This design was run with modified .lib files in place of the original ASAP7 PDK's. Gate delays, capacitances and power were changed (see the excerpt below), so these are not the results of the original ASAP7. The PDK's .lef, .gds and wire RC files are unchanged.

`src/rtl/vga_err_pkg.sv`:
```
// rtl/vga_err_pkg.sv - shared constants and helpers for the VGA error monitor
package vga_err_pkg;

    // Display-select offsets, each added to NUM_CH
    localparam int SEL_GRAND = 0;
    localparam int SEL_LAST  = 1;
    localparam int SEL_WORST = 2;
    localparam int SEL_ERRFR = 3;

    // Add two values and clamp the result to the all-ones value of a width-bit counter
    function automatic logic [31:0] sat_add(input logic [31:0] a, input logic [31:0] b,
                                            input int width);
        logic [32:0] sum;
        logic [32:0] max_val;
        sum     = {1'b0, a} + {1'b0, b};
        max_val = (33'd1 << width) - 33'd1;
        if (sum > max_val) begin
            return max_val[31:0];
        end
        return sum[31:0];
    endfunction

    // Number of set bits in an error vector of up to 8 channels
    function automatic logic [3:0] popcount(input logic [7:0] v);
        logic [3:0] n;
        n = '0;
        for (int i = 0; i < 8; i++) begin
            n = n + {3'b000, v[i]};
        end
        return n;
    endfunction

endpackage

```
`src/rtl/vga_err_sat_acc.sv`:
```
// rtl/vga_err_sat_acc.sv - saturating accumulator with load and clear
module vga_err_sat_acc
    import vga_err_pkg::*;
#(
    parameter int CNT_WIDTH = 16,
    parameter int INC_WIDTH = 2
) (
    input  logic                 pixel_clk,
    input  logic                 rst_n,
    input  logic [INC_WIDTH-1:0] inc,
    input  logic                 load,
    input  logic [INC_WIDTH-1:0] load_val,
    input  logic                 clr,
    output logic [CNT_WIDTH-1:0] value
);

    // Clear wins over load, load wins over accumulate; accumulation never wraps
    always_ff @(posedge pixel_clk) begin
        if (!rst_n || clr) begin
            value <= '0;
        end else if (load) begin
            value <= CNT_WIDTH'(load_val);
        end else begin
            value <= CNT_WIDTH'(sat_add(32'(value), 32'(inc), CNT_WIDTH));
        end
    end

endmodule

```
`src/rtl/vga_error_monitor.sv`:
```
// rtl/vga_error_monitor.sv - multi-channel saturating VGA error statistics
module vga_error_monitor
    import vga_err_pkg::*;
#(
    parameter int NUM_CH    = 2,
    parameter int CNT_WIDTH = 16,
    parameter int VSYNC_POL = 1,
    localparam int SEL_WIDTH = $clog2(NUM_CH + 4)
) (
    input  logic                 pixel_clk,
    input  logic                 rst_n,
    input  logic                 vsync,
    input  logic [NUM_CH-1:0]    err,
    input  logic                 clr,
    input  logic [SEL_WIDTH-1:0] sel,
    output logic [15:0]          disp,
    output logic [NUM_CH-1:0]    sticky,
    output logic                 any_err_frame
);

    localparam int   INC_WIDTH = $clog2(NUM_CH + 1);
    localparam logic VS_ACT    = (VSYNC_POL != 0);

    logic [CNT_WIDTH-1:0] ch_total [NUM_CH];
    logic [CNT_WIDTH-1:0] grand_total;
    logic [CNT_WIDTH-1:0] frame_acc;
    logic [CNT_WIDTH-1:0] last_frame;
    logic [CNT_WIDTH-1:0] worst_frame;
    logic [CNT_WIDTH-1:0] err_frames;
    logic                 vsync_q;
    logic                 armed;
    logic                 boundary;
    logic [INC_WIDTH-1:0] err_cnt;
    logic [15:0]          disp_nxt;

    function automatic logic [15:0] to16(input logic [CNT_WIDTH-1:0] x);
        logic [31:0] w;
        w = 32'(x);
        return w[15:0];
    endfunction

    // armed keeps a vsync level that is already active after reset/clr from
    // looking like a fresh edge on the first sampled cycle
    assign boundary = armed && (vsync == VS_ACT) && (vsync_q != VS_ACT);
    assign err_cnt  = INC_WIDTH'(popcount(8'(err)));

    for (genvar i = 0; i < NUM_CH; i++) begin : g_ch
        vga_err_sat_acc #(.CNT_WIDTH(CNT_WIDTH), .INC_WIDTH(1)) u_ch_acc (
            .pixel_clk (pixel_clk),
            .rst_n     (rst_n),
            .inc       (err[i]),
            .load      (1'b0),
            .load_val  (1'b0),
            .clr       (clr),
            .value     (ch_total[i])
        );
    end

    vga_err_sat_acc #(.CNT_WIDTH(CNT_WIDTH), .INC_WIDTH(INC_WIDTH)) u_grand_acc (
        .pixel_clk (pixel_clk),
        .rst_n     (rst_n),
        .inc       (err_cnt),
        .load      (1'b0),
        .load_val  ('0),
        .clr       (clr),
        .value     (grand_total)
    );

    // Boundary-cycle errors open the new frame, hence load rather than reset
    vga_err_sat_acc #(.CNT_WIDTH(CNT_WIDTH), .INC_WIDTH(INC_WIDTH)) u_frame_acc (
        .pixel_clk (pixel_clk),
        .rst_n     (rst_n),
        .inc       (err_cnt),
        .load      (boundary),
        .load_val  (err_cnt),
        .clr       (clr),
        .value     (frame_acc)
    );

    // Edge detect, sticky flags and the per-frame statistics latched at each boundary
    always_ff @(posedge pixel_clk) begin
        if (!rst_n || clr) begin
            vsync_q       <= 1'b0;
            armed         <= 1'b0;
            sticky        <= '0;
            any_err_frame <= 1'b0;
            last_frame    <= '0;
            worst_frame   <= '0;
            err_frames    <= '0;
        end else begin
            vsync_q       <= vsync;
            armed         <= 1'b1;
            sticky        <= sticky | err;
            any_err_frame <= boundary && (frame_acc != '0);
            if (boundary) begin
                last_frame <= frame_acc;
                if (frame_acc > worst_frame) begin
                    worst_frame <= frame_acc;
                end
                if (frame_acc != '0) begin
                    err_frames <= CNT_WIDTH'(sat_add(32'(err_frames), 32'd1, CNT_WIDTH));
                end
            end
        end
    end

    // Select the statistic to show; unused select codes read as zero
    always_comb begin
        int sel_i;
        disp_nxt = '0;
        sel_i    = 32'(sel);
        for (int i = 0; i < NUM_CH; i++) begin
            if (sel_i == i) begin
                disp_nxt = to16(ch_total[i]);
            end
        end
        if (sel_i == NUM_CH + SEL_GRAND) disp_nxt = to16(grand_total);
        if (sel_i == NUM_CH + SEL_LAST)  disp_nxt = to16(last_frame);
        if (sel_i == NUM_CH + SEL_WORST) disp_nxt = to16(worst_frame);
        if (sel_i == NUM_CH + SEL_ERRFR) disp_nxt = to16(err_frames);
    end

    // One register stage between the counters and the pmod pins
    always_ff @(posedge pixel_clk) begin
        if (!rst_n) begin
            disp <= '0;
        end else begin
            disp <= disp_nxt;
        end
    end

endmodule

```
`config.mk`:
```
export PLATFORM = asap7
export DESIGN_NAME = vga_error_monitor
export DESIGN_NICKNAME = d
export VERILOG_FILES = /design/src/rtl/vga_err_pkg.sv /design/src/rtl/vga_err_sat_acc.sv /design/src/rtl/vga_error_monitor.sv
export SDC_FILE = /design/constraint.sdc
export NUM_CORES = 1
export LEC_CHECK = 0
export ABC_AREA = 1
export CAP_MARGIN = 20
export CORE_MARGIN = 0.5
export CORE_UTILIZATION = 45
export CORNER = WC
export CTS_BUF_LIST = BUFx4_ASAP7_75t_R
export DETAILED_ROUTE_END_ITERATION = 10
export DONT_BUFFER_PORTS = 1
export PLACE_DENSITY_LB_ADDON = 0.05
export SLEW_MARGIN = 20
export SYNTH_ARGS = -nofsm -noshare
export SYNTH_HDL_FRONTEND = slang
export SYNTH_SLANG_ARGS = --single-unit
export WC_NLDM_LIB_FILES = /design/modified/asap7sc7p5t_AO_RVT_SS_nldm_211120.lib /design/modified/asap7sc7p5t_INVBUF_RVT_SS_nldm_220122.lib /design/modified/asap7sc7p5t_OA_RVT_SS_nldm_211120.lib /design/modified/asap7sc7p5t_SIMPLE_RVT_SS_nldm_211120.lib /design/modified/asap7sc7p5t_SEQ_RVT_SS_nldm_220123.lib
```
`constraint.sdc`:
```
# times in ps, capacitances in fF
create_clock -name pixel_clk -period 530 [get_ports pixel_clk]
set_clock_uncertainty 5 [all_clocks]
set_input_delay 106 -clock pixel_clk [delete_from_list [all_inputs] [get_ports pixel_clk]]
set_output_delay 106 -clock pixel_clk [all_outputs]
set_load 0.5 [all_outputs]
```
`asap7_excerpts/config.mk`:
```
# From asap7/config.mk (excerpt)
# A value set with ?= is a default, which the design's own settings replace.
export DONT_USE_CELLS          = *x1p*_ASAP7* *xp*_ASAP7*
export DONT_USE_CELLS          += SDF* ICG*
export IO_PLACER_H             ?= M4
export IO_PLACER_V             ?= M5
export MIN_ROUTING_LAYER       ?= M2
export MIN_CLK_ROUTING_LAYER   ?= M4
export MAX_ROUTING_LAYER       ?= M7
```
`asap7_excerpts/tech.lef`:
```
# From asap7/lef/asap7_tech_1x_201209.lef (excerpt)
LAYER M2
  TYPE ROUTING ;
  DIRECTION HORIZONTAL ;
  WIDTH 0.018 ;
  PITCH 0.045 0.036 ;
END M2
LAYER M3
  TYPE ROUTING ;
  DIRECTION VERTICAL ;
  PITCH 0.036 ;
  WIDTH 0.018 ;
END M3
LAYER M4
  TYPE ROUTING ;
  DIRECTION HORIZONTAL ;
  PITCH 0.048 ;
  WIDTH 0.024 ;
END M4
LAYER M5
  TYPE ROUTING ;
  DIRECTION VERTICAL ;
  PITCH 0.048 ;
  WIDTH 0.024 ;
END M5
LAYER M6
  TYPE ROUTING ;
  DIRECTION HORIZONTAL ;
  PITCH 0.064 ;
  WIDTH 0.032 ;
END M6
LAYER M7
  TYPE ROUTING ;
  DIRECTION VERTICAL ;
  PITCH 0.064 ;
  WIDTH 0.032 ;
  TYPE ROUTING ;
  DIRECTION VERTICAL ;
END M7
# From asap7/lef/asap7sc7p5t_28_R_1x_220121a.lef (excerpt)
SITE asap7sc7p5t
  CLASS CORE ;
  SIZE 0.054 BY 0.270 ;
END asap7sc7p5t
```
`asap7_excerpts/setRC.tcl`:
```
# From asap7/setRC.tcl (excerpt)
# Resistance in kohm and capacitance in fF, per um of wire. Final timing uses extracted values instead.
set_layer_rc -layer M2 -resistance 4.62311E-02 -capacitance 1.84542E-01
set_layer_rc -layer M3 -resistance 3.63251E-02 -capacitance 1.53955E-01
set_layer_rc -layer M4 -resistance 2.03083E-02 -capacitance 1.89434E-01
set_layer_rc -layer M5 -resistance 1.93005E-02 -capacitance 1.71593E-01
set_layer_rc -layer M6 -resistance 1.18619E-02 -capacitance 1.76146E-01
set_layer_rc -layer M7 -resistance 1.25311E-02 -capacitance 1.47030E-01
set_wire_rc -signal -resistance 3.23151E-02 -capacitance 1.73323E-01
set_wire_rc -clock -resistance 5.13971E-02 -capacitance 1.44549E-01
```
`asap7_excerpts/modified/cells.lib`:
```
/* Modified .lib (not the original ASAP7 values) */
/* Excerpt of the modified library that the flow read. Cells: for some kinds of gate, the type with
   the most total area after synthesis (run 1). Some cells of the worst setup path after layout (run
   1) are included. Delay tables are given for some arcs of that path, cut to the rows and columns
   near its slews and loads. Where several tables fit an arc's edges, the slowest sets its delay;
   tables that set no delay on this path are left out. The other tables are samples, cut to their
   first index points. Units and nominal conditions, the same in each file, are given once. Other
   cells, attributes and tables are omitted. */
/* /design/modified/asap7sc7p5t_AO_RVT_SS_nldm_211120.lib (modified) */
library (asap7sc7p5t_AO_RVT_SS_nldm_211120) {
  delay_model : table_lookup;
  capacitive_load_unit (1,ff);
  leakage_power_unit : "1pW";
  time_unit : "1ps";
  voltage_unit : "1V";
  input_threshold_pct_fall : 50;
  input_threshold_pct_rise : 50;
  nom_voltage : 0.63;
  output_threshold_pct_fall : 50;
  output_threshold_pct_rise : 50;
  slew_lower_threshold_pct_fall : 10;
  slew_lower_threshold_pct_rise : 10;
  slew_upper_threshold_pct_fall : 90;
  slew_upper_threshold_pct_rise : 90;
  lu_table_template (delay_template_7x7_x1) {
    variable_1 : input_net_transition;
    variable_2 : total_output_net_capacitance;
  }
  power_lut_template (power_template_7x7_x1) {
    variable_1 : input_transition_time;
    variable_2 : total_output_net_capacitance;
  }
  cell (AOI21x1_ASAP7_75t_R) {
    area : 0.11664;
    leakage_power () {
      value : 2315.23;
    }
    pin (Y) {
      direction : output;
      function : "(!A1 * !B) + (!A2 * !B)";
      max_capacitance : 23.04;
      timing () {
        related_pin : "A1";
        timing_sense : negative_unate;
        timing_type : combinational;
        cell_rise (delay_template_7x7_x1) {
          index_1 ("5, 10, 20");
          index_2 ("0.36, 0.72, 1.44");
          values ( \
            "8.3107, 10.0069, 13.2727", \
            "9.13105, 10.8396, 14.1527", \
            "10.6835, 12.4755, 15.806" \
          );
        }
      }
      internal_power () {
        related_pin : "B";
        when : "(!A1 * !A2)";
        rise_power (power_template_7x7_x1) {
          index_1 ("5, 10, 20");
          index_2 ("0.36, 0.72, 1.44");
          values ( \
            "0.142463, 0.144207, 0.145904", \
            "0.140008, 0.140933, 0.143334", \
            "0.137174, 0.138085, 0.139146" \
          );
        }
      }
    }
    pin (A1) {
      direction : input;
      capacitance : 0.9368;
    }
    pin (A2) {
      direction : input;
      capacitance : 0.80567;
    }
    pin (B) {
      direction : input;
      capacitance : 0.970378;
    }
  }
}
/* /design/modified/asap7sc7p5t_INVBUF_RVT_SS_nldm_220122.lib (modified) */
library (asap7sc7p5t_INVBUF_RVT_SS_nldm_211120) {
  lu_table_template (delay_template_7x7_x1) {
    variable_1 : input_net_transition;
    variable_2 : total_output_net_capacitance;
  }
  cell (BUFx2_ASAP7_75t_R) {
    area : 0.0729;
    leakage_power () {
      value : 1678.45;
    }
    pin (Y) {
      direction : output;
      function : "A";
      max_capacitance : 92.16;
      timing () {
        related_pin : "A";
        timing_sense : positive_unate;
        timing_type : combinational;
        cell_rise (delay_template_7x7_x1) {
          index_1 ("5, 10, 20");
          index_2 ("1.44, 2.88, 5.76");
          values ( \
            "12.9358, 15.7435, 20.8637", \
            "13.9412, 16.7616, 21.829", \
            "15.8454, 18.6403, 23.7651" \
          );
        }
      }
    }
    pin (A) {
      direction : input;
      capacitance : 0.562215;
    }
  }
  cell (INVx1_ASAP7_75t_R) {
    area : 0.04374;
    leakage_power () {
      value : 601.084;
    }
    pin (Y) {
      direction : output;
      function : "!A";
      max_capacitance : 46.08;
      timing () {
        related_pin : "A";
        timing_sense : negative_unate;
        timing_type : combinational;
        cell_fall (delay_template_7x7_x1) {
          index_1 ("5, 10, 20, 40, 80");
          index_2 ("0.72, 1.44, 2.88, 5.76, 11.52");
          values ( \
            "7.20969, 10.3593, 16.5629, 28.9433, 53.7606", \
            "8.93427, 11.9927, 18.2551, 30.6241, 55.3923", \
            "11.856, 15.3642, 21.5902, 34.0152, 58.7729", \
            "15.987, 20.9448, 28.4125, 40.8265, 65.5292", \
            "21.5599, 28.7069, 39.1847, 54.5962, 79.5292" \
          );
        }
      }
    }
    pin (A) {
      direction : input;
      capacitance : 0.613492;
    }
  }
}
/* /design/modified/asap7sc7p5t_OA_RVT_SS_nldm_211120.lib (modified) */
library (asap7sc7p5t_OA_RVT_SS_nldm_211120) {
  lu_table_template (delay_template_7x7_x1) {
    variable_1 : input_net_transition;
    variable_2 : total_output_net_capacitance;
  }
  cell (OA21x2_ASAP7_75t_R) {
    area : 0.10206;
    leakage_power () {
      value : 2146.28;
    }
    pin (Y) {
      direction : output;
      function : "(A1 * B) + (A2 * B)";
      max_capacitance : 92.16;
      timing () {
        related_pin : "A1";
        timing_sense : positive_unate;
        timing_type : combinational;
        cell_rise (delay_template_7x7_x1) {
          index_1 ("40, 80, 160");
          index_2 ("1.44, 2.88");
          values ( \
            "39.636, 45.1101", \
            "49.5091, 55.0895", \
            "63.2584, 69.098" \
          );
        }
      }
    }
    pin (A1) {
      direction : input;
      capacitance : 0.600216;
    }
    pin (A2) {
      direction : input;
      capacitance : 0.635221;
    }
    pin (B) {
      direction : input;
      capacitance : 0.621981;
    }
  }
}
/* /design/modified/asap7sc7p5t_SIMPLE_RVT_SS_nldm_211120.lib (modified) */
library (asap7sc7p5t_SIMPLE_RVT_SS_nldm_211120) {
  lu_table_template (delay_template_7x7_x1) {
    variable_1 : input_net_transition;
    variable_2 : total_output_net_capacitance;
  }
  power_lut_template (power_template_7x7_x1) {
    variable_1 : input_transition_time;
    variable_2 : total_output_net_capacitance;
  }
  cell (AND3x1_ASAP7_75t_R) {
    area : 0.08748;
    leakage_power () {
      value : 2879.9;
    }
    pin (Y) {
      direction : output;
      function : "(A * B * C)";
      max_capacitance : 46.08;
      timing () {
        related_pin : "A";
        timing_sense : positive_unate;
        timing_type : combinational;
        cell_rise (delay_template_7x7_x1) {
          index_1 ("20, 40, 80");
          index_2 ("2.88, 5.76, 11.52, 23.04");
          values ( \
            "37.7929, 51.4547, 78.1078, 131.143", \
            "41.9932, 55.6537, 82.3248, 135.369", \
            "48.806, 62.5473, 89.2526, 142.312" \
          );
        }
      }
    }
    pin (A) {
      direction : input;
      capacitance : 0.515748;
    }
    pin (B) {
      direction : input;
      capacitance : 0.480465;
    }
    pin (C) {
      direction : input;
      capacitance : 0.479722;
    }
  }
  cell (FAx1_ASAP7_75t_R) {
    area : 0.20412;
    leakage_power () {
      value : 4770.96;
    }
    pin (CON) {
      direction : output;
      function : "(!A * !B) + (!A * !CI) + (!B * !CI)";
      max_capacitance : 46.08;
      timing () {
        related_pin : "B";
        timing_sense : negative_unate;
        timing_type : combinational;
        when : "(!A * CI)";
        cell_rise (delay_template_7x7_x1) {
          index_1 ("20, 40, 80");
          index_2 ("1.44, 2.88, 5.76");
          values ( \
            "37.6677, 53.5773, 84.3394", \
            "42.7011, 58.3881, 89.3323", \
            "53.2785, 68.9306, 99.7156" \
          );
        }
      }
    }
    pin (SN) {
      direction : output;
      function : "(A * B * !CI) + (A * !B * CI) + (!A * B * CI) + (!A * !B * !CI)";
      max_capacitance : 46.08;
    }
    pin (A) {
      direction : input;
      capacitance : 2.15222;
    }
    pin (B) {
      direction : input;
      capacitance : 2.35491;
    }
    pin (CI) {
      direction : input;
      capacitance : 1.78701;
    }
  }
  cell (NAND2x1_ASAP7_75t_R) {
    area : 0.08748;
    leakage_power () {
      value : 1172.88;
    }
    pin (Y) {
      direction : output;
      function : "(!A) + (!B)";
      max_capacitance : 46.08;
      timing () {
        related_pin : "A";
        timing_sense : negative_unate;
        timing_type : combinational;
        cell_rise (delay_template_7x7_x1) {
          index_1 ("5, 10");
          index_2 ("0.72, 1.44");
          values ( \
            "14.6433, 19.2865", \
            "16.2518, 20.9348" \
          );
        }
      }
    }
    pin (A) {
      direction : input;
      capacitance : 0.832409;
    }
    pin (B) {
      direction : input;
      capacitance : 0.832;
    }
  }
  cell (NOR2x1_ASAP7_75t_R) {
    area : 0.08748;
    leakage_power () {
      value : 1217.28;
    }
    pin (Y) {
      direction : output;
      function : "(!A * !B)";
      max_capacitance : 46.08;
      timing () {
        related_pin : "B";
        timing_sense : negative_unate;
        timing_type : combinational;
        cell_rise (delay_template_7x7_x1) {
          index_1 ("20, 40");
          index_2 ("1.44, 2.88, 5.76");
          values ( \
            "14.0231, 20.2099, 32.3356", \
            "17.7289, 24.3938, 36.5086" \
          );
        }
      }
    }
    pin (A) {
      direction : input;
      capacitance : 1.12825;
    }
    pin (B) {
      direction : input;
      capacitance : 1.14678;
    }
  }
  cell (OR4x1_ASAP7_75t_R) {
    area : 0.10206;
    leakage_power () {
      value : 1446.13;
    }
    pin (Y) {
      direction : output;
      function : "(A) + (B) + (C) + (D)";
      max_capacitance : 46.08;
      timing () {
        related_pin : "A";
        timing_sense : positive_unate;
        timing_type : combinational;
        cell_rise (delay_template_7x7_x1) {
          index_1 ("5, 10, 20");
          index_2 ("0.72, 1.44");
          values ( \
            "14.4999, 18.1704", \
            "15.9094, 19.5806", \
            "18.569, 22.2478" \
          );
        }
      }
    }
    pin (A) {
      direction : input;
      capacitance : 0.47089;
    }
    pin (B) {
      direction : input;
      capacitance : 0.433398;
    }
    pin (C) {
      direction : input;
      capacitance : 0.429975;
    }
    pin (D) {
      direction : input;
      capacitance : 0.446204;
    }
  }
  cell (XOR2x2_ASAP7_75t_R) {
    area : 0.16038;
    leakage_power () {
      value : 3126.95;
    }
    pin (Y) {
      direction : output;
      function : "(A * !B) + (!A * B)";
      max_capacitance : 92.16;
      timing () {
        related_pin : "A";
        timing_sense : positive_unate;
        timing_type : combinational;
        when : "!B";
        cell_rise (delay_template_7x7_x1) {
          index_1 ("5, 10");
          index_2 ("1.44, 2.88");
          values ( \
            "24.9454, 29.5561", \
            "26.0453, 30.6462" \
          );
        }
      }
      internal_power () {
        related_pin : "B";
        when : "!A";
        rise_power (power_template_7x7_x1) {
          index_1 ("5, 10, 20");
          index_2 ("1.44, 2.88");
          values ( \
            "0.156537, 0.161325", \
            "0.155576, 0.160171", \
            "0.154277, 0.158689" \
          );
        }
      }
    }
    pin (A) {
      direction : input;
      capacitance : 0.948926;
    }
    pin (B) {
      direction : input;
      capacitance : 1.00929;
    }
  }
}
/* /design/modified/asap7sc7p5t_SEQ_RVT_SS_nldm_220123.lib (modified) */
library (asap7sc7p5t_SEQ_RVT_SS_nldm_220123) {
  lu_table_template (delay_template_7x7) {
    variable_1 : input_net_transition;
    variable_2 : total_output_net_capacitance;
  }
  power_lut_template (passive_power_template_7x1) {
    variable_1 : input_transition_time;
  }
  cell (DFFHQNx1_ASAP7_75t_R) {
    area : 0.2916;
    leakage_power () {
      value : 5414.97;
    }
    pin (QN) {
      direction : output;
      function : "IQN";
      max_capacitance : 46.08;
      timing () {
        related_pin : "CLK";
        timing_sense : non_unate;
        timing_type : rising_edge;
        cell_rise (delay_template_7x7) {
          index_1 ("5, 10");
          index_2 ("0.72, 1.44, 2.88");
          values ( \
            "58.5595, 65.0545, 75.6898", \
            "60.0954, 66.586, 77.2263" \
          );
        }
      }
    }
    pin (CLK) {
      direction : input;
      capacitance : 0.388575;
      internal_power () {
        when : "(!D * !QN)";
        fall_power (passive_power_template_7x1) {
          index_1 ("5, 10");
          values ( \
            "0.406172, 0.404279" \
          );
        }
      }
    }
    pin (D) {
      direction : input;
      capacitance : 0.456512;
    }
    ff (IQN,IQNN) {
      clocked_on : "CLK";
      next_state : "!D";
    }
  }
}
```
The following results are with the modified .lib, not the original.
# == Cells and area after synthesis (run 1), for the excerpt's cell types ==
# synth_cell_usage
lib_cell,count,area_um2
DFFHQNx1,133,38.783
AOI21x1,113,13.180
XOR2x2,60,9.623
INVx1,169,7.392
OA21x2,69,7.042
NAND2x1,78,6.823
AND3x1,56,4.899
NOR2x1,45,3.937
BUFx2,31,2.260
FAx1,2,0.408
OR4x1,3,0.306
other types (22),158,17.773
all cells,917,112.426

# == Worst setup path after layout (run 1), arc by arc ==
# With extracted wires. A load is pins plus wire; the timer also models wire resistance, so a delay can differ from the table's value at that load.
# layout_path_start
kind,input -> register
port_arrival_ps,106.0
# layout_arcs
lib_cell,pins,edges,wire_delay_in_ps,in_slew_ps,load_fF,cell_delay_ps,out_arrival_ps
INVx1,A to Y,rise to fall,0.5,1.5,6.98,32.7,139.2
FAx1,B to CON,fall to rise,0.4,68.5,1.67,52.7,192.4
INVx1,A to Y,rise to fall,0.1,71.0,1.22,24.9,217.3
NOR2x1,B to Y,fall to rise,0.1,26.2,2.39,19.3,236.7
AND3x1,A to Y,rise to rise,0.2,30.0,5.48,51.9,288.7
AND3x1,A to Y,rise to rise,0.8,64.0,3.00,46.5,336.1
AND3x1,A to Y,rise to rise,0.2,38.0,11.00,77.5,413.7
OA21x2,A1 to Y,rise to rise,4.5,125.1,0.59,53.9,472.1
# layout_path_end
arrival_time_ps,472.1
t_required_ps,559.0
setup_slack_ps,86.8

The following results are with the modified .lib, not the original.
==> results of run 1 <==
## power by group through the flow
stage          logic, mW  registers, mW  clock network, mW
3_3_place_gp      0.0360          0.224                  0
3_5_place_dp      0.0363          0.224                  0
2_1_floorplan     0.0321          0.223                  0
6_report          0.0361          0.218              0.127
5_1_grt           0.0383          0.218              0.135
4_1_cts           0.0363          0.218              0.129
## through the flow
| step | cell area (um^2) | instances |
|---|---|---|
| global placement | 114 | 1014 |
| global route | 117 | 1046 |
| finish | 117 | 1046 |
| CTS | 117 | 1046 |
| floorplan | 112 | 917 |
| detailed placement | 114 | 1014 |
## layout by cell type (no fill, tap or decap)
master	n
OA211x2_ASAP7_75t_R	10
NAND2x1_ASAP7_75t_R	78
XNOR2x2_ASAP7_75t_R	2
NOR3x1_ASAP7_75t_R	1
DFFHQNx1_ASAP7_75t_R	133
XOR2x2_ASAP7_75t_R	60
AO21x1_ASAP7_75t_R	15
NAND2x2_ASAP7_75t_R	2
INVx1_ASAP7_75t_R	171
INVx4_ASAP7_75t_R	1
OA21x2_ASAP7_75t_R	69
NOR2x2_ASAP7_75t_R	2
INVx5_ASAP7_75t_R	1
AOI21x1_ASAP7_75t_R	113
FAx1_ASAP7_75t_R	2
OR4x1_ASAP7_75t_R	3
XOR2x1_ASAP7_75t_R	2
AOI22x1_ASAP7_75t_R	26
AOI211x1_ASAP7_75t_R	2
OAI21x1_ASAP7_75t_R	5
AND5x1_ASAP7_75t_R	1
AND3x2_ASAP7_75t_R	1
BUFx2_ASAP7_75t_R	15
AND2x2_ASAP7_75t_R	38
AND2x4_ASAP7_75t_R	10
OR3x1_ASAP7_75t_R	2
AO31x2_ASAP7_75t_R	1
AND3x1_ASAP7_75t_R	56
BUFx4_ASAP7_75t_R	17
INVx2_ASAP7_75t_R	12
AND4x1_ASAP7_75t_R	22
INVx3_ASAP7_75t_R	9
NAND3x1_ASAP7_75t_R	3
NOR2x1_ASAP7_75t_R	45
## layout make-up
type | count | area, um^2 | area share
inverters | 179 | 8.03 | 0.0687
multi-input cells | 571 | 63.0 | 0.538
flip-flops and latches | 133 | 38.8 | 0.332
clock buffers | 17 | 1.74 | 0.0148
repair buffers | 15 | 1.09 | 0.00935
well taps | 116 | 3.38 | 0.0289
clock inverters | 15 | 0.991 | 0.00847
## critical path: stages
cell                delay (ps)
INVx1_ASAP7_75t_R           33
FAx1_ASAP7_75t_R            53
INVx1_ASAP7_75t_R           25
NOR2x1_ASAP7_75t_R          19
AND3x1_ASAP7_75t_R          52
AND3x1_ASAP7_75t_R          47
AND3x1_ASAP7_75t_R          77
OA21x2_ASAP7_75t_R          54
## final timing paths
check / start / end / slack, ps / cells past startpoint
max: err[1] / u_grand_acc.value[4] / 87 / 8
min: vsync / vsync_q / 48 / 1
max reg2reg: u_grand_acc.value[0] / u_grand_acc.value[4] / 106 / 7
min reg2reg: err_frames[15] / err_frames[14] / 62 / 1
## routing by layer
metal,part of all wire,global-route usage,vias up
M7,0,0,-
M6,0,0,0
M5,0.010,0.0134,0
M4,0.054,0.0219,30
M3,0.50,0.207,242
M2,0.43,0.246,4102
M1,-,-,2939
## state kept, by name (all words and copies together) (netlist names)
signal / cells
last_frame: 16
armed: 1
any_err_frame: 1
disp: 16
u_grand_acc.value: 16
u_frame_acc.value: 16
vsync_q: 1
worst_frame: 16
sticky: 2
err_frames: 16
g_ch.u_ch_acc.value: 32
## cells by family after synthesis
family,Yosys count,synth area share
buffers and inverters,213,0.0949
adders and majority gates,2,0.00363
xor gates and xnor gates,64,0.0916
DFF,133,0.345
and+or+nand+nor,264,0.219
AOI/OAI and AO/OA,241,0.246
==> flow_metrics.env, run 1 <==
export IMPL_max_clock_path_buffers=2
export IMPL_avgViaCountPerCell=6.99
export IMPL_io_buffers=0
export IMPL_initial_utilization=0.457
export IMPL_p_int_uw=268
export IMPL_postCtsSetupBuffers=0
export IMPL_final_hold_violation_count=0
export IMPL_final_nets=928
export IMPL_largest_net_degree_at_the_start_of_global_routing=51
export IMPL_post_drt_wl_per_cell_um=2.21
export IMPL_place_hpwl_mm=1.77
export IMPL_route_m4_wl_um=124
export IMPL_arrival_time_at_the_worst_endpoint_ps=472
export IMPL_clkTransAtPathRegs_ps=18
export IMPL_placement_rows=58
export IMPL_pin_count=28
export IMPL_dr_pass1_iters=3
export IMPL_die_w_um=16.8
export IMPL_m3_wirelength_from_detailed_routing_mm=1.16
export IMPL_timing_final_max_slew_violations=0
export IMPL_synth_distinct_cells=33
export IMPL_route_detailed_drc=0
export IMPL_clock_tree_htree_level_count=4
export IMPL_worst_skew_pair_late_latency_ps=56
export IMPL_finalWorstSetupSlack_ps=86.8
export IMPL_drive_above_1_share=0.269
export IMPL_p_total_uw=381
export IMPL_layout_filler_cells=1341
export IMPL_layout_min_cycle_time_ps=443
export IMPL_capturing_element_type_of_the_critical_path="flip-flop"
export IMPL_synth_fp_nets=928
export IMPL_slew_limit_headroom=0.266
export IMPL_synth_seq_cells=133
export IMPL_fin_util=0.475
export IMPL_synthesis_area_per_instance_um2=0.123
export IMPL_net_sw_power_uw=111
export IMPL_max_clock_freq_ghz=2.26
export IMPL_critPathRequiredTime_ps=559
export IMPL_synthCells=917
export IMPL_flow_area_growth_from_synthesis_pct=4.06
export IMPL_report_final_setup_viol=0
export IMPL_final_cycle_share=0.836
export IMPL_pwr_share_seq=0.571
export IMPL_synth_commonest_cells="INVx1_ASAP7_75t_R (169), DFFHQNx1_ASAP7_75t_R (133), AOI21x1_ASAP7_75t_R (113), NAND2x1_ASAP7_75t_R (78), OA21x2_ASAP7_75t_R (69)"
export IMPL_p_clk_frac=0.334
export IMPL_ant_nets=0
export IMPL_grtUsageTotal=0.101
export IMPL_grt_pass1_vias=6704
export IMPL_pwrdens_nw_per_um2=3260
export IMPL_preCtsSetupSlack_ps=30.2
export IMPL_cts_sink_count=133
export IMPL_power_leakage_nw=2010
export IMPL_maxCapViolations=0
export IMPL_yosys_warnings=1
export IMPL_timing_critical_path_from_type="input port"
export IMPL_die_h_um=16.8
export IMPL_synth_top_cells_by_area="DFFHQNx1_ASAP7_75t_R (34%), AOI21x1_ASAP7_75t_R (12%), XOR2x2_ASAP7_75t_R (8.6%), INVx1_ASAP7_75t_R (6.6%), OA21x2_ASAP7_75t_R (6.3%)"
export IMPL_grt_setup_unrepaired="no"
export IMPL_insertedDiodeCount=0
export IMPL_vias=7313
export IMPL_routed_wl_mm=2.31
export IMPL_ir_worst_vdd_uv=1530
export IMPL_fin_setup_tns_ps=0
export IMPL_synthMostInstantiatedCell="INVx1_ASAP7_75t_R"
export IMPL_power_frac_comb=0.095
export IMPL_synth_top_flop_cell="DFFHQNx1_ASAP7_75t_R"
export IMPL_cts_buffers_inserted=17
export IMPL_global_route_wire_length_before_repair_mm=3.54
export IMPL_critPathKind="input port to flip-flop"
export IMPL_syn_area_um2=112
export IMPL_buffer_type_at_the_clock_tree_root="BUFx4_ASAP7_75t_R"
export IMPL_post_cts_hold_buffer_count=0
export IMPL_post_synth_top_area_fraction=0.345
export IMPL_fin_worst_hold_slack_ps=47.6
export IMPL_path_max_fanout=14
export IMPL_min_path_type="input port to flip-flop"
export IMPL_cts_tree="built"
export IMPL_cts_resized=0
export IMPL_die_area_um2=282
export IMPL_placeableCoreArea_um2=246
export IMPL_outcome="finished clean"
export IMPL_place_congestion=0.588
export IMPL_timing_worst_slew_pin_value_ps=235
export IMPL_synth_top_area_cell="DFFHQNx1_ASAP7_75t_R"
export IMPL_drt_first_iter_violations=123
export IMPL_switching_share=0.291
export IMPL_globalRouteOverflowTotal=0
export IMPL_async_reset_ff_frac=0
export IMPL_route_layer_m2_wl_um=996
export IMPL_ys_seq_area_frac=0.345
(Power assumes the default switching activity.)
==> inputs of run 2 (changes only) <==
==> constraint.sdc (replaced) <==
# times in ps, capacitances in fF
create_clock -name pixel_clk -period 440 [get_ports pixel_clk]
set_clock_uncertainty 5 [all_clocks]
set_input_delay 88 -clock pixel_clk [delete_from_list [all_inputs] [get_ports pixel_clk]]
set_output_delay 88 -clock pixel_clk [all_outputs]
set_load 0.5 [all_outputs]
The following results are with the modified .lib, not the original.
==> run 2 against run 1 <==
Compared with the run above: core utilization increased by 0.50 points; first-iteration DRC count decreased by 47%; sequential share of layout area decreased by 0.35 points; die area did not move; hold slack worse by 20 ps; setup slack got worse by 28 ps; power is 22% higher; sequential power rose by 20%; clock-buffer cell count is the same; critical path depth increased by 1; largest cell class unchanged.
==> flow_metrics.env, run 2 (synthesis results as in run 1) <==
export IMPL_ir_worst_vdd_uv=1520
export IMPL_slew_limit_headroom=0.452
export IMPL_clock_tree_htree_level_count=4
export IMPL_commonest_cells_after_routing_fill_and_taps_aside="INVx1_ASAP7_75t_R (170), DFFHQNx1_ASAP7_75t_R (133), AOI21x1_ASAP7_75t_R (113)"
export IMPL_pin_count=28
export IMPL_globalRouteOverflowTotal=0
export IMPL_crit_end="worst_frame[5]"
export IMPL_p_total_uw=467
export IMPL_power_frac_comb=0.096
export IMPL_ant_nets=0
export IMPL_buffer_type_at_the_clock_tree_root="BUFx4_ASAP7_75t_R"
export IMPL_pwrdens_nw_per_um2=3950
export IMPL_net_sw_power_uw=139
export IMPL_drt_first_iter_violations=65
export IMPL_arrival_time_at_the_worst_endpoint_ps=427
export IMPL_report_final_setup_viol=0
export IMPL_instances_no_fill=1059
export IMPL_initial_utilization=0.457
export IMPL_routed_wl_mm=2.32
export IMPL_largest_net_degree_at_the_start_of_global_routing=37
export IMPL_die_h_um=16.8
export IMPL_cts_tree="built"
export IMPL_largest_reg_flops=32
export IMPL_design_area_um2=118
export IMPL_critPathBufInv=1
export IMPL_final_hold_violation_count=0
export IMPL_max_flop_register="g_ch.u_ch_acc.value"
export IMPL_dpl_cell_count=1027
export IMPL_avgViaCountPerCell=6.96
export IMPL_flow_area_growth_from_synthesis_pct=5.16
export IMPL_die_w_um=16.8
export IMPL_grtUsageTotal=0.103
export IMPL_power_leakage_nw=2030
export IMPL_worst_r2r_startpoint="u_frame_acc.value[11]"
export IMPL_outcome="finished clean"
export IMPL_vias=7371
export IMPL_drive_above_1_share=0.280
export IMPL_fin_setup_tns_ps=0
export IMPL_final_cycle_share=0.866
export IMPL_postCtsSetupBuffers=0
export IMPL_placeableCoreArea_um2=246
export IMPL_timing_final_max_slew_violations=0
export IMPL_finalWorstSetupSlack_ps=58.9
export IMPL_max_clock_freq_ghz=2.62
export IMPL_io_buffers=0
export IMPL_pwr_share_seq=0.560
export IMPL_place_congestion=0.583
export IMPL_cts_buffers_inserted=17
export IMPL_min_path_type="input port to flip-flop"
export IMPL_cts_sink_count=133
export IMPL_crit_path_top_delay_cell="DFFHQNx1_ASAP7_75t_R"
export IMPL_switching_share=0.298
export IMPL_layout_min_cycle_time_ps=381
export IMPL_grt_pass1_vias=6758
export IMPL_r2r_end="worst_frame[5]"
export IMPL_preCtsSetupSlack_ps=39.9
export IMPL_timing_critical_path_depth=9
export IMPL_timing_critical_path_mode_cell="AOI21x1_ASAP7_75t_R"
export IMPL_post_cts_hold_buffer_count=0
export IMPL_rrSetupSlack_ps=59
export IMPL_critical_path_top_delay_family="compound AO/OA/AOI/OAI gates"
export IMPL_p_int_uw=326
export IMPL_place_hpwl_mm=1.81
export IMPL_crit_start="u_frame_acc.value[11]"
export IMPL_final_nets=941
export IMPL_global_route_wire_length_before_repair_mm=3.56
export IMPL_p_clk_frac=0.344
export IMPL_timing_worst_slew_pin_value_ps=175
export IMPL_clkTransAtPathRegs_ps=19
export IMPL_capturing_element_type_of_the_critical_path="flip-flop"
export IMPL_max_clock_path_buffers=2
export IMPL_cts_resized=0
export IMPL_insertedDiodeCount=0
export IMPL_path_max_fanout=16
export IMPL_grt_setup_unrepaired="no"
export IMPL_dr_pass1_iters=3
export IMPL_critPathKind="flip-flop to flip-flop"
export IMPL_ff2ff_path_depth=9
export IMPL_die_area_um2=282
export IMPL_final_common_cell="INVx1_ASAP7_75t_R"
export IMPL_cell_chain_of_the_critical_path="XOR2x1 -> NOR2x1 -> NAND2x2 -> NOR2x1 -> AOI21x1 -> INVx2 -> AOI21x1 -> AOI21x1 -> AND2x4"
export IMPL_max_stage_delay_ps=105
export IMPL_timing_critical_path_from_type="flip-flop"
export IMPL_critPathRequiredTime_ps=486
export IMPL_worst_skew_pair_late_latency_ps=56
export IMPL_placedInstanceArea_um2=115
export IMPL_route_detailed_drc=0
export IMPL_maxCapViolations=0
export IMPL_post_drt_wl_per_cell_um=2.19
export IMPL_placement_rows=58
## run 2: changes by cell type in the layout (fill, tap and decap cells not counted)
cell	before	now
INVx4_ASAP7_75t_R	1	3
BUFx3_ASAP7_75t_R	0	3
BUFx2_ASAP7_75t_R	15	24
INVx3_ASAP7_75t_R	9	10
INVx5_ASAP7_75t_R	1	3
INVx2_ASAP7_75t_R	12	8
BUFx6f_ASAP7_75t_R	0	1
INVx1_ASAP7_75t_R	171	170
## run 2: stage by stage
step	util	hold slack [ps]
2_1_floorplan	-	58.6
5_1_grt	0.480	22.1
3_3_place_gp	0.469	61.6
3_5_place_dp	0.469	62.1
4_1_cts	0.480	25.5
6_report	0.480	27.5
## run 2: how the worst min path moves through the flow
stage | from | endpoint | cells after the start | slack (ps)
final | vsync | vsync_q | 1 | 27
after global placement | err_frames[15] | err_frames[14] | 1 | 62
after global routing | vsync | vsync_q | 1 | 22
after CTS | vsync | vsync_q | 1 | 25
after floorplan | err_frames[15] | err_frames[14] | 1 | 59
after detailed placement | err_frames[15] | err_frames[14] | 1 | 62
## run 2: power by group through the flow
stage / combinational [mW] / sequential, mW / clock, mW
floorplan: 0.0384 / 0.269 / 0
global placement: 0.0449 / 0.269 / 0
detailed placement: 0.0449 / 0.269 / 0
CTS: 0.0451 / 0.261 / 0.163
global route: 0.0472 / 0.261 / 0.172
finish: 0.0450 / 0.261 / 0.161
## run 2: area by class of cell
type / count / area (um^2)
well taps: 116 / 3.38
clock buffers: 17 / 1.74
repair buffers: 28 / 2.16
inverters: 179 / 8.03
fillers: 1311 / 128
flip-flops and latches: 133 / 38.8
clock inverters: 15 / 1.17
multi-input cells: 571 / 63.0
## run 2: per-layer routing
layer	vias up	global-route usage	wire (um)
M4	35	0.0209	115
M2	4104	0.238	964
M6	0	0	0
M1	2964	-	-
M3	268	0.217	1210
M7	-	0	0
M5	0	0.0197	31
==> inputs of run 3 (changes only) <==
--- a/config.mk
+++ b/config.mk
@@ -7,7 +7,7 @@
 export LEC_CHECK = 0
 export ABC_AREA = 1
 export CAP_MARGIN = 20
-export CORE_MARGIN = 0.5
+export CORE_MARGIN = 1
 export CORE_UTILIZATION = 45
 export CORNER = WC
 export CTS_BUF_LIST = BUFx4_ASAP7_75t_R
@@ -18,4 +18,5 @@
 export SYNTH_ARGS = -nofsm -noshare
 export SYNTH_HDL_FRONTEND = slang
 export SYNTH_SLANG_ARGS = --single-unit
+export TNS_END_PERCENT = 5
 export WC_NLDM_LIB_FILES = /design/modified/asap7sc7p5t_AO_RVT_SS_nldm_211120.lib /design/modified/asap7sc7p5t_INVBUF_RVT_SS_nldm_220122.lib /design/modified/asap7sc7p5t_OA_RVT_SS_nldm_211120.lib /design/modified/asap7sc7p5t_SIMPLE_RVT_SS_nldm_211120.lib /design/modified/asap7sc7p5t_SEQ_RVT_SS_nldm_220123.lib
The following results are with the modified .lib, not the original.
==> run 3 against run 2 <==
Compared with the run above: die area increased by 12%; flip-flop and latch count unchanged; clock power decreased by 7%; maximum frequency decreased by 1.0%; largest cell class unchanged.
==> flow_metrics.env, run 3 (synthesis results as in run 1) <==
export IMPL_avgViaCountPerCell=7.04
export IMPL_m3_wirelength_from_detailed_routing_mm=1.15
export IMPL_largest_reg_flops=32
export IMPL_clkTransAtPathRegs_ps=17
export IMPL_instances_no_fill=1057
export IMPL_vias=7440
export IMPL_timing_final_max_slew_violations=0
export IMPL_drive_above_1_share=0.278
export IMPL_ir_worst_vdd_uv=1690
export IMPL_final_cycle_share=0.875
export IMPL_max_stage_delay_ps=78
export IMPL_dpl_cell_count=1026
export IMPL_design_area_um2=118
export IMPL_grt_setup_unrepaired="no"
export IMPL_capturing_element_type_of_the_critical_path="flip-flop"
export IMPL_die_w_um=17.8
export IMPL_buffer_type_at_the_clock_tree_root="BUFx4_ASAP7_75t_R"
export IMPL_critPathRequiredTime_ps=472
export IMPL_pwrdens_nw_per_um2=3870
export IMPL_ant_nets=0
export IMPL_cell_chain_of_the_critical_path="FAx1 -> INVx1 -> NOR2x1 -> AND3x1 -> AND3x1 -> AND3x1 -> BUFx2 -> OA21x2"
export IMPL_p_total_uw=456
export IMPL_postCtsSetupBuffers=0
export IMPL_io_buffers=0
export IMPL_pin_count=28
export IMPL_max_clock_path_buffers=2
export IMPL_crit_path_top_delay_cell="DFFHQNx1_ASAP7_75t_R"
export IMPL_cts_sink_count=133
export IMPL_insertedDiodeCount=0
export IMPL_max_flop_register="g_ch.u_ch_acc.value"
export IMPL_placedInstanceArea_um2=115
export IMPL_final_nets=940
export IMPL_cts_tree="built"
export IMPL_cts_resized=0
export IMPL_min_path_type="input port to flip-flop"
export IMPL_route_m4_wl_um=136
export IMPL_timing_critical_path_mode_cell="AND3x1_ASAP7_75t_R"
export IMPL_worst_skew_pair_late_latency_ps=56
export IMPL_route_layer_m2_wl_mm=1.01
export IMPL_flow_area_growth_from_synthesis_pct=4.82
export IMPL_layout_filler_cells=1306
export IMPL_timing_worst_slew_pin_value_ps=158
export IMPL_final_common_cell="INVx1_ASAP7_75t_R"
export IMPL_fin_worst_hold_slack_ps=29.1
export IMPL_clock_tree_htree_level_count=4
export IMPL_global_route_wire_length_before_repair_mm=3.63
export IMPL_arrival_time_at_the_worst_endpoint_ps=417
export IMPL_place_congestion=0.561
export IMPL_die_area_um2=317
export IMPL_report_final_setup_viol=0
export IMPL_critPathKind="flip-flop to flip-flop"
export IMPL_final_hold_violation_count=0
export IMPL_post_cts_hold_buffer_count=0
export IMPL_timing_critical_path_from_type="flip-flop"
export IMPL_maxCapViolations=0
export IMPL_placement_rows=58
export IMPL_die_h_um=17.8
export IMPL_area_sequential_um2=38.8
export IMPL_max_clock_freq_ghz=2.60
export IMPL_post_drt_wl_per_cell_um=2.21
export IMPL_cts_buffers_inserted=17
export IMPL_outcome="finished clean"
export IMPL_largest_net_degree_at_the_start_of_global_routing=39
export IMPL_globalRouteOverflowTotal=0
export IMPL_route_detailed_drc=0
export IMPL_grtUsageTotal=0.0907
export IMPL_path_max_fanout=8
export IMPL_placeableCoreArea_um2=247
export IMPL_layout_min_cycle_time_ps=385
export IMPL_multi_input_gate_area_in_the_final_layout_um2=63.0
export IMPL_dr_pass1_iters=3
export IMPL_place_hpwl_mm=1.79
export IMPL_commonest_cells_after_routing_fill_and_taps_aside="INVx1_ASAP7_75t_R (170), DFFHQNx1_ASAP7_75t_R (133), AOI21x1_ASAP7_75t_R (113)"
export IMPL_power_leakage_nw=2030
export IMPL_initial_utilization=0.455
export IMPL_fin_setup_tns_ps=0
export IMPL_grt_pass1_vias=6802
export IMPL_drt_first_iter_violations=82
export IMPL_routed_wl_mm=2.33
export IMPL_slew_limit_headroom=0.505
-- run 3: cell count changes in the layout (fill, tap and decap cells not counted), sizes merged --
cell and change:
INV -3, BUF +1
-- run 3: routing by layer --
metal / up-vias / track usage / share of wire
M1: 2962 / - / -
M3: 240 / 0.184 / 0.49
M7: - / 0 / 0
M2: 4206 / 0.218 / 0.43
M5: 0 / 0.0171 / 0.015
M4: 32 / 0.0219 / 0.058
M6: 0 / 0 / 0
-- run 3: worst paths after layout --
check             slack (ps)                    to                 start  cells after the start
setup reg to reg          55  u_grand_acc.value[5]  u_grand_acc.value[0]                      8
hold reg to reg           61        err_frames[14]        err_frames[15]                      1
hold / removal            29               vsync_q                 vsync                      1
setup / recovery          55  u_grand_acc.value[5]  u_grand_acc.value[0]                      8
-- run 3: layout make-up --
cell class / instances / share of cell area
Sequential cell: 133 / 0.329
Clock inverter: 12 / 0.00619
Tap cell: 116 / 0.0287
Inverter: 179 / 0.0682
Multi-Input combinational cell: 571 / 0.534
Clock buffer: 19 / 0.0165
Timing Repair Buffer: 27 / 0.0171
-- run 3: worst max-delay path, delay by kind of cell (launching register included) --
kind,cells,cell delay (ps)
flops,1,78
compound gates,1,32
simple gates,4,156
buf+inv,2,48
fa+ha+maj,1,45
-- run 3: report_power, final --
part	leakage [nW]	internal, mW	switching (mW)
Sequential	578	0.259	0.00215
Combinational	1410	0.0126	0.0303
Clock	35.7	0.0542	0.0952
-- run 3: stage by stage --
stage                     worst slack [ps]   util
after floorplan                       17.9      -
after global placement                25.3  0.466
after detailed placement              23.5  0.466
after CTS                             56.0  0.477
after global routing                  42.7  0.477
final                                 55.0  0.477
